$ cat src/rtl/bram_o_arbiter_pkg.sv
// bram_o_arbiter_pkg: shared owner encoding and default BRAM address widths
package bram_o_arbiter_pkg;
  typedef enum logic {OWNER_ENG = 1'b0, OWNER_HOST = 1'b1} owner_e;
  localparam int LINE_W_DEF = 6;
  localparam int COL_W_DEF = 3;
endpackage

$ cat src/rtl/bram_o_arbiter_tag_fifo.sv
// tag_fifo: owner-tag FIFO; a pop in the same cycle frees room for a push at full
module tag_fifo #(
  parameter int DEPTH = 4,
  parameter int W = 1
) (
  input  logic                     clk_i,
  input  logic                     rst_i,
  input  logic                     push_i,
  input  logic                     pop_i,
  input  logic [W-1:0]             din_i,
  output logic [W-1:0]             dout_o,
  output logic                     full_o,
  output logic                     empty_o,
  output logic [$clog2(DEPTH):0]   count_o
);
  localparam int AW = $clog2(DEPTH);
  logic [W-1:0] mem_q [DEPTH];
  logic [AW-1:0] wr_q, rd_q;
  logic [AW:0] cnt_q;
  logic do_push, do_pop;
  assign full_o = cnt_q == (AW+1)'(DEPTH);
  assign empty_o = cnt_q == '0;
  assign count_o = cnt_q;
  assign dout_o = mem_q[rd_q];
  assign do_pop = pop_i & ~empty_o;
  assign do_push = push_i & (~full_o | do_pop);
  always_ff @(posedge clk_i) begin
    if (do_push) mem_q[wr_q] <= din_i;
  end
  always_ff @(posedge clk_i or posedge rst_i) begin
    if (rst_i) begin
      wr_q <= '0;
      rd_q <= '0;
      cnt_q <= '0;
    end else begin
      if (do_push) wr_q <= wr_q + 1'b1;
      if (do_pop) rd_q <= rd_q + 1'b1;
      cnt_q <= cnt_q + {{AW{1'b0}}, do_push} - {{AW{1'b0}}, do_pop};
    end
  end
endmodule

$ cat src/rtl/bram_o_arbiter.sv
// bram_o_arbiter: engine/host arbiter for the BRAM O-port with in-order read-data routing
module bram_o_arbiter
  import bram_o_arbiter_pkg::*;
#(
  parameter int LINE_W = LINE_W_DEF,
  parameter int COL_W = COL_W_DEF,
  parameter int TAG_DEPTH = 4
) (
  input  logic              I_CLK,
  input  logic              I_RST,
  input  logic              I_ATTN_BUSY,
  input  logic              I_ENG_REQ,
  input  logic              I_ENG_WE,
  input  logic [LINE_W-1:0] I_ENG_LINE,
  input  logic [COL_W-1:0]  I_ENG_COL,
  output logic              O_ENG_GNT,
  output logic              O_ENG_RD_VLD,
  input  logic              I_HOST_REQ,
  input  logic [LINE_W-1:0] I_HOST_LINE,
  input  logic [COL_W-1:0]  I_HOST_COL,
  output logic              O_HOST_GNT,
  output logic              O_HOST_RD_VLD,
  output logic              O_BRAM_ENA,
  output logic              O_BRAM_WEA,
  output logic [LINE_W-1:0] O_BRAM_LINE,
  output logic [COL_W-1:0]  O_BRAM_COL,
  input  logic              I_BRAM_RD_VLD,
  output logic              O_ERR
);
  owner_e last_q, last_d, tag_dout, tag_din;
  logic ena_q, ena_d, wea_q, wea_d, err_q, err_d;
  logic [LINE_W-1:0] line_q, line_d;
  logic [COL_W-1:0] col_q, col_d;
  logic tag_full, tag_empty, tag_push, pop, can_read, eng_ok, host_ok, eng_gnt, host_gnt;
  logic [$clog2(TAG_DEPTH):0] tag_cnt;
  tag_fifo #(.DEPTH(TAG_DEPTH), .W(1)) u_tag_fifo (
    .clk_i(I_CLK),
    .rst_i(I_RST),
    .push_i(tag_push),
    .pop_i(pop),
    .din_i(tag_din),
    .dout_o(tag_dout),
    .full_o(tag_full),
    .empty_o(tag_empty),
    .count_o(tag_cnt)
  );
  // A same-cycle pop makes room, so a read may be granted even when the FIFO is full.
  always_comb begin
    pop = I_BRAM_RD_VLD & ~tag_empty;
    can_read = ~tag_full | pop;
    eng_ok = ~I_RST & I_ENG_REQ & (I_ENG_WE | can_read);
    host_ok = ~I_RST & I_HOST_REQ & can_read;
    eng_gnt = I_ATTN_BUSY ? eng_ok : eng_ok & (~host_ok | last_q == OWNER_HOST);
    host_gnt = I_ATTN_BUSY ? host_ok & ~I_ENG_REQ : host_ok & (~eng_ok | last_q == OWNER_ENG);
    tag_push = (eng_gnt & ~I_ENG_WE) | host_gnt;
    tag_din = host_gnt ? OWNER_HOST : OWNER_ENG;
    last_d = eng_gnt ? OWNER_ENG : host_gnt ? OWNER_HOST : last_q;
    ena_d = eng_gnt | host_gnt;
    wea_d = eng_gnt & I_ENG_WE;
    line_d = eng_gnt ? I_ENG_LINE : host_gnt ? I_HOST_LINE : '0;
    col_d = eng_gnt ? I_ENG_COL : host_gnt ? I_HOST_COL : '0;
    err_d = err_q | (I_BRAM_RD_VLD & tag_cnt == '0);
  end
  always_ff @(posedge I_CLK or posedge I_RST) begin
    if (I_RST) begin
      last_q <= OWNER_HOST;
      ena_q <= 1'b0;
      wea_q <= 1'b0;
      line_q <= '0;
      col_q <= '0;
      err_q <= 1'b0;
    end else begin
      last_q <= last_d;
      ena_q <= ena_d;
      wea_q <= wea_d;
      line_q <= line_d;
      col_q <= col_d;
      err_q <= err_d;
    end
  end
  assign O_ENG_GNT = eng_gnt;
  assign O_HOST_GNT = host_gnt;
  assign O_ENG_RD_VLD = pop & tag_dout == OWNER_ENG;
  assign O_HOST_RD_VLD = pop & tag_dout == OWNER_HOST;
  assign O_BRAM_ENA = ena_q;
  assign O_BRAM_WEA = wea_q;
  assign O_BRAM_LINE = line_q;
  assign O_BRAM_COL = col_q;
  assign O_ERR = err_q;
endmodule

$ cat config.mk
export PLATFORM = asap7
export DESIGN_NAME = bram_o_arbiter
export DESIGN_NICKNAME = d
export VERILOG_FILES = /design/src/rtl/bram_o_arbiter_pkg.sv /design/src/rtl/bram_o_arbiter_tag_fifo.sv /design/src/rtl/bram_o_arbiter.sv
export SDC_FILE = /design/constraint.sdc
export NUM_CORES = 1
export LEC_CHECK = 0
export BUFFER_PORTS_ARGS = -buffer_cell BUFx2_ASAP7_75t_R
export CORE_AREA = 1 1 5.3 8.7
export CORNER = TC
export DETAILED_ROUTE_END_ITERATION = 12
export DIE_AREA = 0 0 6.3 9.7
export MAX_ROUTING_LAYER = M5
export PLACE_DENSITY = 0.82
export SLEW_MARGIN = 20
export SYNTH_ARGS = -nofsm -noshare
export SYNTH_HDL_FRONTEND = slang
export SYNTH_SLANG_ARGS = --single-unit
$ cat constraint.sdc
# times in ps, capacitances in fF
create_clock -name I_CLK -period 520 [get_ports I_CLK]
set_input_delay 26 -clock I_CLK [delete_from_list [all_inputs] [get_ports I_CLK]]
set_output_delay 26 -clock I_CLK [all_outputs]
set_load 2 [all_outputs]
==> run metrics, run 1 <==
commonest non-fill, non-tap cell in the layout BUFx2; Initial Util 52.0%; clk_skew 5.42 ps; cell-internal power 135 uW; total track usage 9.57%; fin crit share 64.9%; DR DRC count 0; most used cell, CP XNOR2x2; first-pass GRT wire length 588 microns; total negative slack 0 ps; fin nets 221; die area 61.1 sq um; clock-pin slew on the worst setup and hold paths 40 ps; Setup-failing EPs final 0; MaxCap Viol Count 0; Netlist Area Pre-Place 16.8 sq um; Startpoint Class register; Vias/cell 5.14; CTS tree done; Pins Over Slew Limit 0; clock period minus worst slack 338 ps; largest stage delay on the critical path 87 ps; Max H-tree Level 1; Switch Pwr 73.6 uW; total power 209 uW; hold slack -0.0771 ps; part of the power in registers 44.5%; Max-slew headroom 79.5%; Worst Path Max Fanout 5; Post-CTS Setup Bufs 0; Critical R2R Launch u_tag_fifo.count_o[1]; failing checks negative hold slack; Skew-Pair Late Insertion Delay 49 ps; share of layout cells above drive strength 1 50.0%; Core Rows 28; Hold Violations, Final 2; Core Box Area 32.3 sq um; Pwr Density 8770 nW/um^2; die span in y 9.70 microns; Congestion Overflow GR 0; post_cts resized 0; reg-to-reg setup timing slack 182 ps; Worst Path Required 557 ps; WP data arrival 375 ps; worst-margin pin slew 65.6 ps; Layout Utilization 73.7%; via count 1284; post-DR wirelength/cell 1.41 microns; Port Buffers 40; largest net degree at the start of global routing 23; crit path max-delay cell type DFFASRHQNx1; Yosys reg bits 24; Reg2Reg Depth 8; R2R Path End u_tag_fifo.count_o[2]; vias in the first global route 1325; Die W 6.30 microns; commonest non-fill, non-tap cells in the layout BUFx2 (65), INVx1 (27), DFFASRHQNx1 (20), TIEHIx1 (20), AO22x2 (9); clock power share 11.3%; Buf+Inv Stages, Crit Path 0; TritonCTS buffer count 3; Gate power share 44.2%; Area growth, synth to finish 41.7%; post-synthesis cell count 111; DR pass1 iterations 2; Cell Chain, Critical Path AND3x1, NOR2x1, NAND2x1, OAI21x1, AND2x2, FAx1, XNOR2x2, XNOR2x2; Yosys Warn Count 1; final HPWL from detailed placement 267 microns; HP Class in -> async; Setup CP Type reg -> reg; maximum VDD drop 2200 uV; 1st-iter DRT viols 9; FMAX 2960 MHz; Crit path max-delay family simple AND/OR/NAND/NOR gates; Crit. End Element register; sequential share of the synthesized area 52.1%; GPL Wtd Cong 0.534; synth top area cells DFFASRHQNx1 (45%), AO22x2 (7.8%), INVx1 (7.0%); RSZ-0062 raised after global routing no; status complete, but fails checks; CTS Buffer Depth 2; n_diodes 0; Syn Area/Cell 0.151 sq um; area leader, netlist DFFASRHQNx1; io pins 41; Switching Share 35.3%; DRT Wirelength 352 microns; CTS Root Cell BUFx2; Unique masters post-synth 28; antenna viol nets, final 0; CTS sink cnt 24; Yosys top cell area share 45.2%; Static Leakage 0.0156 uW
[synthesized netlist by cell type]
cell type,n
AO32x1,3
AO22x2,9
BUFx6f,2
OAI22x1,1
INVx3,1
AO21x1,4
OR3x1,4
AOI21x1,1
OR2x2,2
TIEHIx1,1
NAND2x1,6
OA211x2,2
AND4x2,1
AND3x1,3
AND3x2,1
INVx2,1
DFFHQNx1,4
NOR2x1,2
DFFASRHQNx1,20
INVx1,27
OA21x2,2
XOR2x2,1
XNOR2x2,6
FAx1,1
AND2x2,3
OA33x2,1
OR4x2,1
OAI21x1,1
[registers in the layout, summed over array words and instances (netlist names)]
register	count
u_tag_fifo.rd_q	2
O_BRAM_COL	3
u_tag_fifo.count_o	3
O_BRAM_LINE	6
u_tag_fifo.wr_q	2
O_BRAM_ENA	1
O_ERR	1
last_q	1
O_BRAM_WEA	1
u_tag_fifo.mem_q	4
[power by group through the flow]
stage / clock network (uW) / registers, uW / logic [uW]
floorplan: 0 / 92.5 / 72.5
global placement: 0 / 94.0 / 86.2
detailed placement: 0 / 94.8 / 88.2
CTS: 23.7 / 92.8 / 92.0
global route: 25.0 / 94.5 / 96.6
finish: 23.5 / 92.9 / 92.2
[tightest hold or removal path: cells and delay by family]
| kind | cells | cell delay (ps) |
|---|---|---|
| buf+inv | 3 | 62 |
[kinds of logic after synthesis]
family	synth area share [%]
other cells	0.261
buf+inv	9.56
fa+ha+maj	1.22
simple gates	12.4
flops	52.1
compound gates	17.7
xor+xnor	6.69
[final cells by class]
cell class / count / area (sq um)
clock buffers: 4 / 0.292
fillers: 151 / 8.47
inverters: 29 / 1.31
multi-input cells: 55 / 6.39
flip-flops and latches: 24 / 8.75
well taps: 56 / 1.63
tie cells: 20 / 0.875
repair buffers: 62 / 4.53
[routing by layer]
| metal | part of all wire [%] | up-vias | wire (microns) | GRT usage [%] |
|---|---|---|---|---|
| M1 | - | 501 | - | - |
| M2 | 29 | 658 | 102 | 13.1 |
| M3 | 56 | 93 | 196 | 16.3 |
| M4 | 7.4 | 32 | 26 | 2.14 |
| M5 | 7.7 | 0 | 27 | 4.11 |
| M6 | 0 | 0 | 0 | - |
| M7 | 0 | - | 0 | - |
[repair_timing]
item | 4_1_cts | 5_1_grt
hold buffers | 21 | 0
hold endpoints to repair | 12 | 0
endpoints found under the setup margin | 0 | 0
[metrics by stage]
step	area (sq um)	setup slack, ps	hold slack [ps]	instances
after floorplan	17.6	206	32.4	130
after global placement	22.0	199	49.1	225
after detailed placement	22.0	188	49.3	225
after CTS	23.8	184	1.43	250
after global routing	23.8	175	0.0918	250
final	23.8	182	-0.0771	250
[how the worst max path moves through the flow]
stage	slack, ps	cells past startpoint	from	end
after floorplan	206	8	u_tag_fifo.count_o[1]	u_tag_fifo.count_o[2]
after detailed placement	188	8	u_tag_fifo.count_o[1]	u_tag_fifo.count_o[2]
after global routing	175	8	u_tag_fifo.count_o[1]	u_tag_fifo.count_o[2]
final	182	8	u_tag_fifo.count_o[1]	u_tag_fifo.count_o[2]
after CTS	184	8	u_tag_fifo.count_o[1]	u_tag_fifo.count_o[2]
after global placement	199	8	u_tag_fifo.count_o[1]	u_tag_fifo.count_o[2]
No activity file was read; power rests on OpenSTA's default activity.
==> run 2, diff against run 1 <==
ABC_AREA = 1   (was unset)
CORE_AREA = 1 1 5.7 9.3   (was 1 1 5.3 8.7)
DIE_AREA = 0 0 6.7 10.3   (was 0 0 6.3 9.7)
PLACE_DENSITY = 0.78   (was 0.82)
clock period = 340 ps   (was 520 ps; I/O delays follow)
==> run 2 against run 1 <==
The run now ends clean. Power rose by 72%. Final area up 19%. Combinational power grew 100%. Largest power group is now combinational logic. First-iteration DRC count fell by 56%. Via count rose by 19%.
==> run metrics, run 2 <==
Area growth, synth to finish 49.2%; placed cell areas 24.7 sq um; worst-margin pin slew 59.1 ps; io pins 41; Yosys top cell area share 39.9%; share of layout cells above drive strength 1 49.8%; most common cell in the netlist INVx1; DR DRC count 0; fin crit share 97.4%; Initial Util 50.5%; RSZ-0062 raised after global routing no; commonest non-fill, non-tap cells in the layout BUFx2 (85), INVx1 (31), DFFASRHQNx1 (20), TIEHIx1 (20), NOR2x1 (12); Final Instance Area 28.3 sq um; die area 69.0 sq um; Startpoint Class register; CTS Root Cell BUFx2; Reg area 8.75 sq um; Core Box Area 37.6 sq um; Unique masters post-synth 25; Setup CP Type reg -> reg; status complete, no violations; final HPWL from detailed placement 306 microns; first-pass GRT wire length 701 microns; top cells by count, synth INVx1 (31), DFFASRHQNx1 (20), NOR2x1 (12); n_diodes 0; DRT Wirelength 451 microns; TritonCTS buffer count 3; Yosys Warn Count 1; synth top area cells DFFASRHQNx1 (40%), INVx1 (7.1%), AO22x2 (6.9%); vias in the first global route 1555; maximum VDD drop 6240 uV; Max H-tree Level 1; largest stage delay on the critical path 82 ps; DR pass1 iterations 3; clk_skew 5.01 ps; Max-slew headroom 81.5%; 1st-iter DRT viols 4; CTS sink cnt 24; Multi-input gate area 8.50 sq um; antenna viol nets, final 0; CTS Buffer Depth 2; Worst Path Required 378 ps; post-DR wirelength/cell 1.49 microns; Yosys reg bits 24; Largest register FFs 6; area leader, netlist DFFASRHQNx1; Vias/cell 5.05; MaxCap Viol Count 0; clock-pin slew on the worst setup and hold paths 41 ps; Static Leakage 0.0192 uW; total negative slack 0 ps; Netlist Area Pre-Place 19.0 sq um; Layout fillers 182; total track usage 10.4%; FMAX 3020 MHz; WP data arrival 369 ps; crit path max-delay cell type DFFASRHQNx1; CTS tree done; Core Rows 30; most used cell, CP XOR2x2; Cell Chain, Critical Path AND2x4, AOI21x1, NAND2x1, NAND3x2, NAND2x2, AND2x2, FAx1, XOR2x2, XOR2x2; ys flop type DFFASRHQNx1; Crit. End Element register; Pins Over Slew Limit 0; asr flop ratio synth 83.3%; Die W 6.70 microns; via count 1531; fin nets 270; Worst Path Max Fanout 4; die span in y 10.3 microns; post_cts resized 0; post-synthesis cell count 132; sequential share of the synthesized area 46.0%; Skew-Pair Late Insertion Delay 49 ps; clock period minus worst slack 331 ps; largest net degree at the start of global routing 15; Hold Violations, Final 0; Port Buffers 40; Setup-failing EPs final 0; Pwr Density 12700 nW/um^2; HP Class in -> reg; Crit path max-delay family simple AND/OR/NAND/NOR gates; commonest non-fill, non-tap cell in the layout BUFx2; Layout Utilization 75.3%; Syn Area/Cell 0.144 sq um; Buf+Inv Stages, Crit Path 0; Congestion Overflow GR 0; GPL Wtd Cong 0.605
## run 2: changes by cell type after synthesis, moves of 3 or more
cell     delta
NOR2x1     +10
OAI21x1    +10
XNOR2x2     -6
NAND2x1     +5
XOR2x2      +5
AOI21x1     +4
INVx1       +4
AND3x1      -3
AO32x1      -3
OR3x1       -3
## run 2: final timing paths
path	from	endpoint	slack, ps	depth (start not counted)
worst max register to register	u_tag_fifo.count_o[0]	u_tag_fifo.count_o[2]	9	9
worst min register to register	u_tag_fifo.mem_q[3]	u_tag_fifo.mem_q[3]	53	1
worst min-delay path	I_BRAM_RD_VLD	O_ERR	8	3
worst max-delay path	u_tag_fifo.count_o[0]	u_tag_fifo.count_o[2]	9	9
min in group asynchronous	I_RST	O_ERR	17	5
max in group asynchronous	I_RST	last_q	277	5
## run 2: logic make-up (layout without fill, tap and decap cells)
kind of cell,Yosys count,in the layout,share of synthesized area [%]
compound gates,31,31,20.0
xor+xnor,6,6,5.07
simple gates,34,34,18.6
flops,24,24,46.0
other cells,1,20,0.230
buf+inv,35,127,8.98
fa+ha+maj,1,1,1.07
## run 2: area by class of cell
type / instances / share of cell area, %
Clock buffer: 4 / 1.03
Inverter: 33 / 5.25
Multi-Input combinational cell: 72 / 30.0
Sequential cell: 24 / 30.9
Tap cell: 60 / 6.17
Tie cell: 20 / 3.09
Timing Repair Buffer: 90 / 23.6
## run 2: report_power, final
group,total (uW),switching [uW],internal (uW)
sequential,138,25.4,112
combinational,185,92.5,92.1
clock,36.6,24.6,12.1
## run 2: stage by stage
| stage | cells | total power, uW | worst slack (ps) | hold slack (ps) |
|---|---|---|---|---|
| 5_1_grt | 303 | 371 | 0.601 | 7.23 |
| 4_1_cts | 299 | 352 | 3.53 | 8.03 |
| 3_3_place_gp | 254 | 303 | 19.9 | 23.6 |
| 3_5_place_dp | 254 | 309 | 10.2 | 23.5 |
| 2_1_floorplan | 151 | 276 | 2.43 | 10.7 |
| 6_report | 303 | 359 | 8.95 | 7.71 |
## run 2: routing by layer
metal | up-vias | global-route usage (%) | routed length, microns
M1 | 603 | - | -
M2 | 809 | 14.5 | 126
M3 | 100 | 18.5 | 267
M4 | 19 | 2.97 | 44
M5 | 0 | 2.23 | 12
M6 | 0 | - | 0
M7 | - | - | 0
## run 2: repair_timing
item,in CTS,in global routing
setup buffers,0,4
setup endpoints to repair,0,3
hold buffers,41,0
hold endpoints to repair,30,0
## run 2: worst register-to-register path: stages (launching register included)
cell	delay [ps]
DFFASRHQNx1	82
AND2x4	33
AOI21x1	22
NAND2x1	28
NAND3x2	27
NAND2x2	15
AND2x2	24
FAx1	24
XOR2x2	34
XOR2x2	32
==> run 3, diff against run 2 <==
HOLD_SLACK_MARGIN = 10.0   (was unset)
==> run 3 against run 2 <==
Final area grew 0.26%. Combinational power barely moved. Utilization grew 0.19 points. Sequential power about the same. Global-route usage is the same. Non-clock buffer count rose by 1. Register-to-register slack about the same. Highest routed layer unchanged.
==> run metrics, run 3 (synthesis gave the netlist of run 2 again) <==
Hold Violations, Final 0; clock period minus worst slack 331 ps; Worst Path Max Fanout 4; CTS tree done; status complete, no violations; Initial Util 50.5%; worst-margin pin slew 59.9 ps; CTS sink cnt 24; share of layout cells above drive strength 1 50.0%; final HPWL from detailed placement 306 microns; Core Box Area 37.6 sq um; via count 1508; first-pass GRT wire length 701 microns; Static Leakage 0.0193 uW; commonest non-fill, non-tap cell in the layout BUFx2; Vias/cell 4.96; Die W 6.70 microns; Critical R2R Launch u_tag_fifo.count_o[0]; hold slack 13.8 ps; Worst Path Required 378 ps; commonest non-fill, non-tap cells in the layout BUFx2 (86), INVx1 (31), DFFASRHQNx1 (20), TIEHIx1 (20), NOR2x1 (12); maximum VDD drop 6240 uV; Layout fillers 180; crit path max-delay cell type DFFASRHQNx1; Congestion Overflow GR 0; clock-pin slew on the worst setup and hold paths 41 ps; Largest register FFs 6; fin nets 271; Core Rows 30; HP Start I_ENG_LINE[0]; die area 69.0 sq um; Pwr Density 12600 nW/um^2; DRT Wirelength 450 microns; Pins Over Slew Limit 0; Setup CP Type reg -> reg; Port Buffers 40; reg-to-reg setup timing slack 9 ps; M3 WL 269 microns; CTS Buffer Depth 2; WP data arrival 370 ps; RSZ-0062 raised after global routing no; largest stage delay on the critical path 82 ps; 1st-iter DRT viols 3; FMAX 3020 MHz; largest net degree at the start of global routing 15; TritonCTS buffer count 3; Final Instance Area 28.4 sq um; antenna viol nets, final 0; vias in the first global route 1563; Crit. End Element register; n_diodes 0; routed length on M2 126 microns; Setup-failing EPs final 0; die span in y 10.3 microns; total track usage 10.4%; GPL Wtd Cong 0.605; io pins 41; Startpoint Class register; setup ws final 8.84 ps; Max-slew headroom 81.3%; Cell Chain, Critical Path AND2x4, AOI21x1, NAND2x1, NAND3x2, NAND2x2, AND2x2, FAx1, XOR2x2, XOR2x2; clk_skew 4.90 ps; pre-CTS setup slack 10.2 ps; M4 WL post-DR 41 microns; post-DR wirelength/cell 1.48 microns; placed cell areas 24.7 sq um; total negative slack 0 ps; HP Class in -> reg; DR pass1 iterations 3; most used cell, CP XOR2x2; DR DRC count 0; Max H-tree Level 1; Skew-Pair Late Insertion Delay 49 ps; Reg2Reg Depth 9; R2R Path End u_tag_fifo.count_o[2]; fin crit share 97.4%; CTS Root Cell BUFx2; Area growth, synth to finish 49.6%; hold depth 4; MaxCap Viol Count 0; worst hold endpoint O_BRAM_LINE[0]
==> run 3: worst max-delay path by stage <==
stage | start | to | slack [ps] | depth (start not counted)
finish | u_tag_fifo.count_o[0] | u_tag_fifo.count_o[2] | 9 | 9
global route | u_tag_fifo.count_o[0] | O_ENG_GNT | 0.6 | 7
CTS | u_tag_fifo.count_o[2] | O_HOST_GNT | 4 | 7
detailed placement | u_tag_fifo.count_o[0] | u_tag_fifo.count_o[2] | 10 | 9
global placement | u_tag_fifo.count_o[0] | u_tag_fifo.count_o[2] | 20 | 9
floorplan | u_tag_fifo.count_o[1] | u_tag_fifo.count_o[2] | 2 | 9
==> run 3: per-stage QoR <==
stage	total power, uW	std cells	utilization [%]
2_1_floorplan	276	151	-
3_3_place_gp	303	254	65.7
3_5_place_dp	309	254	65.7
4_1_cts	352	300	74.6
5_1_grt	372	304	75.5
6_report	359	304	75.5
==> run 3: per-layer routing <==
layer / track usage [%] / up-vias / share of wire [%]
M7: - / - / 0
M6: - / 0 / 0
M5: 2.23 / 0 / 2.7
M4: 2.97 / 19 / 9.1
M3: 18.5 / 93 / 60
M2: 14.5 / 791 / 28
M1: - / 605 / -
==> run 3: final cells by class <==
cell class	instances	area (sq um)	share of cell area, %
Timing Repair Buffer	91	6.77	23.8
Inverter	33	1.49	5.23
Tie cell	20	0.875	3.08
Sequential cell	24	8.75	30.8
Multi-Input combinational cell	72	8.50	29.9
Tap cell	60	1.75	6.16
Clock buffer	4	0.292	1.03
==> run 3: worst max-delay path, delay by kind of cell (launching register included) <==
family / cells / cell delay [ps]
DFF: 1 / 82
and+or+nand+nor: 5 / 126
adders and majority gates: 1 / 24
AOI/OAI and AO/OA: 1 / 21
xor gates and xnor gates: 2 / 66
==> run 3: power by group <==
group	switching, uW	leakage [uW]	total [uW]	internal [uW]
Clock	24.6	0.000273	36.7	12.1
Sequential	25.4	0.00428	138	112
Combinational	92.4	0.0147	185	92.2
==> run 3: timing repair <==
item | CTS | global route
endpoints found under the setup margin | 0 | 3
hold buffers | 42 | 0
gates resized for setup | 0 | 0
setup buffers | 0 | 4
hold endpoints to repair | 33 | 0
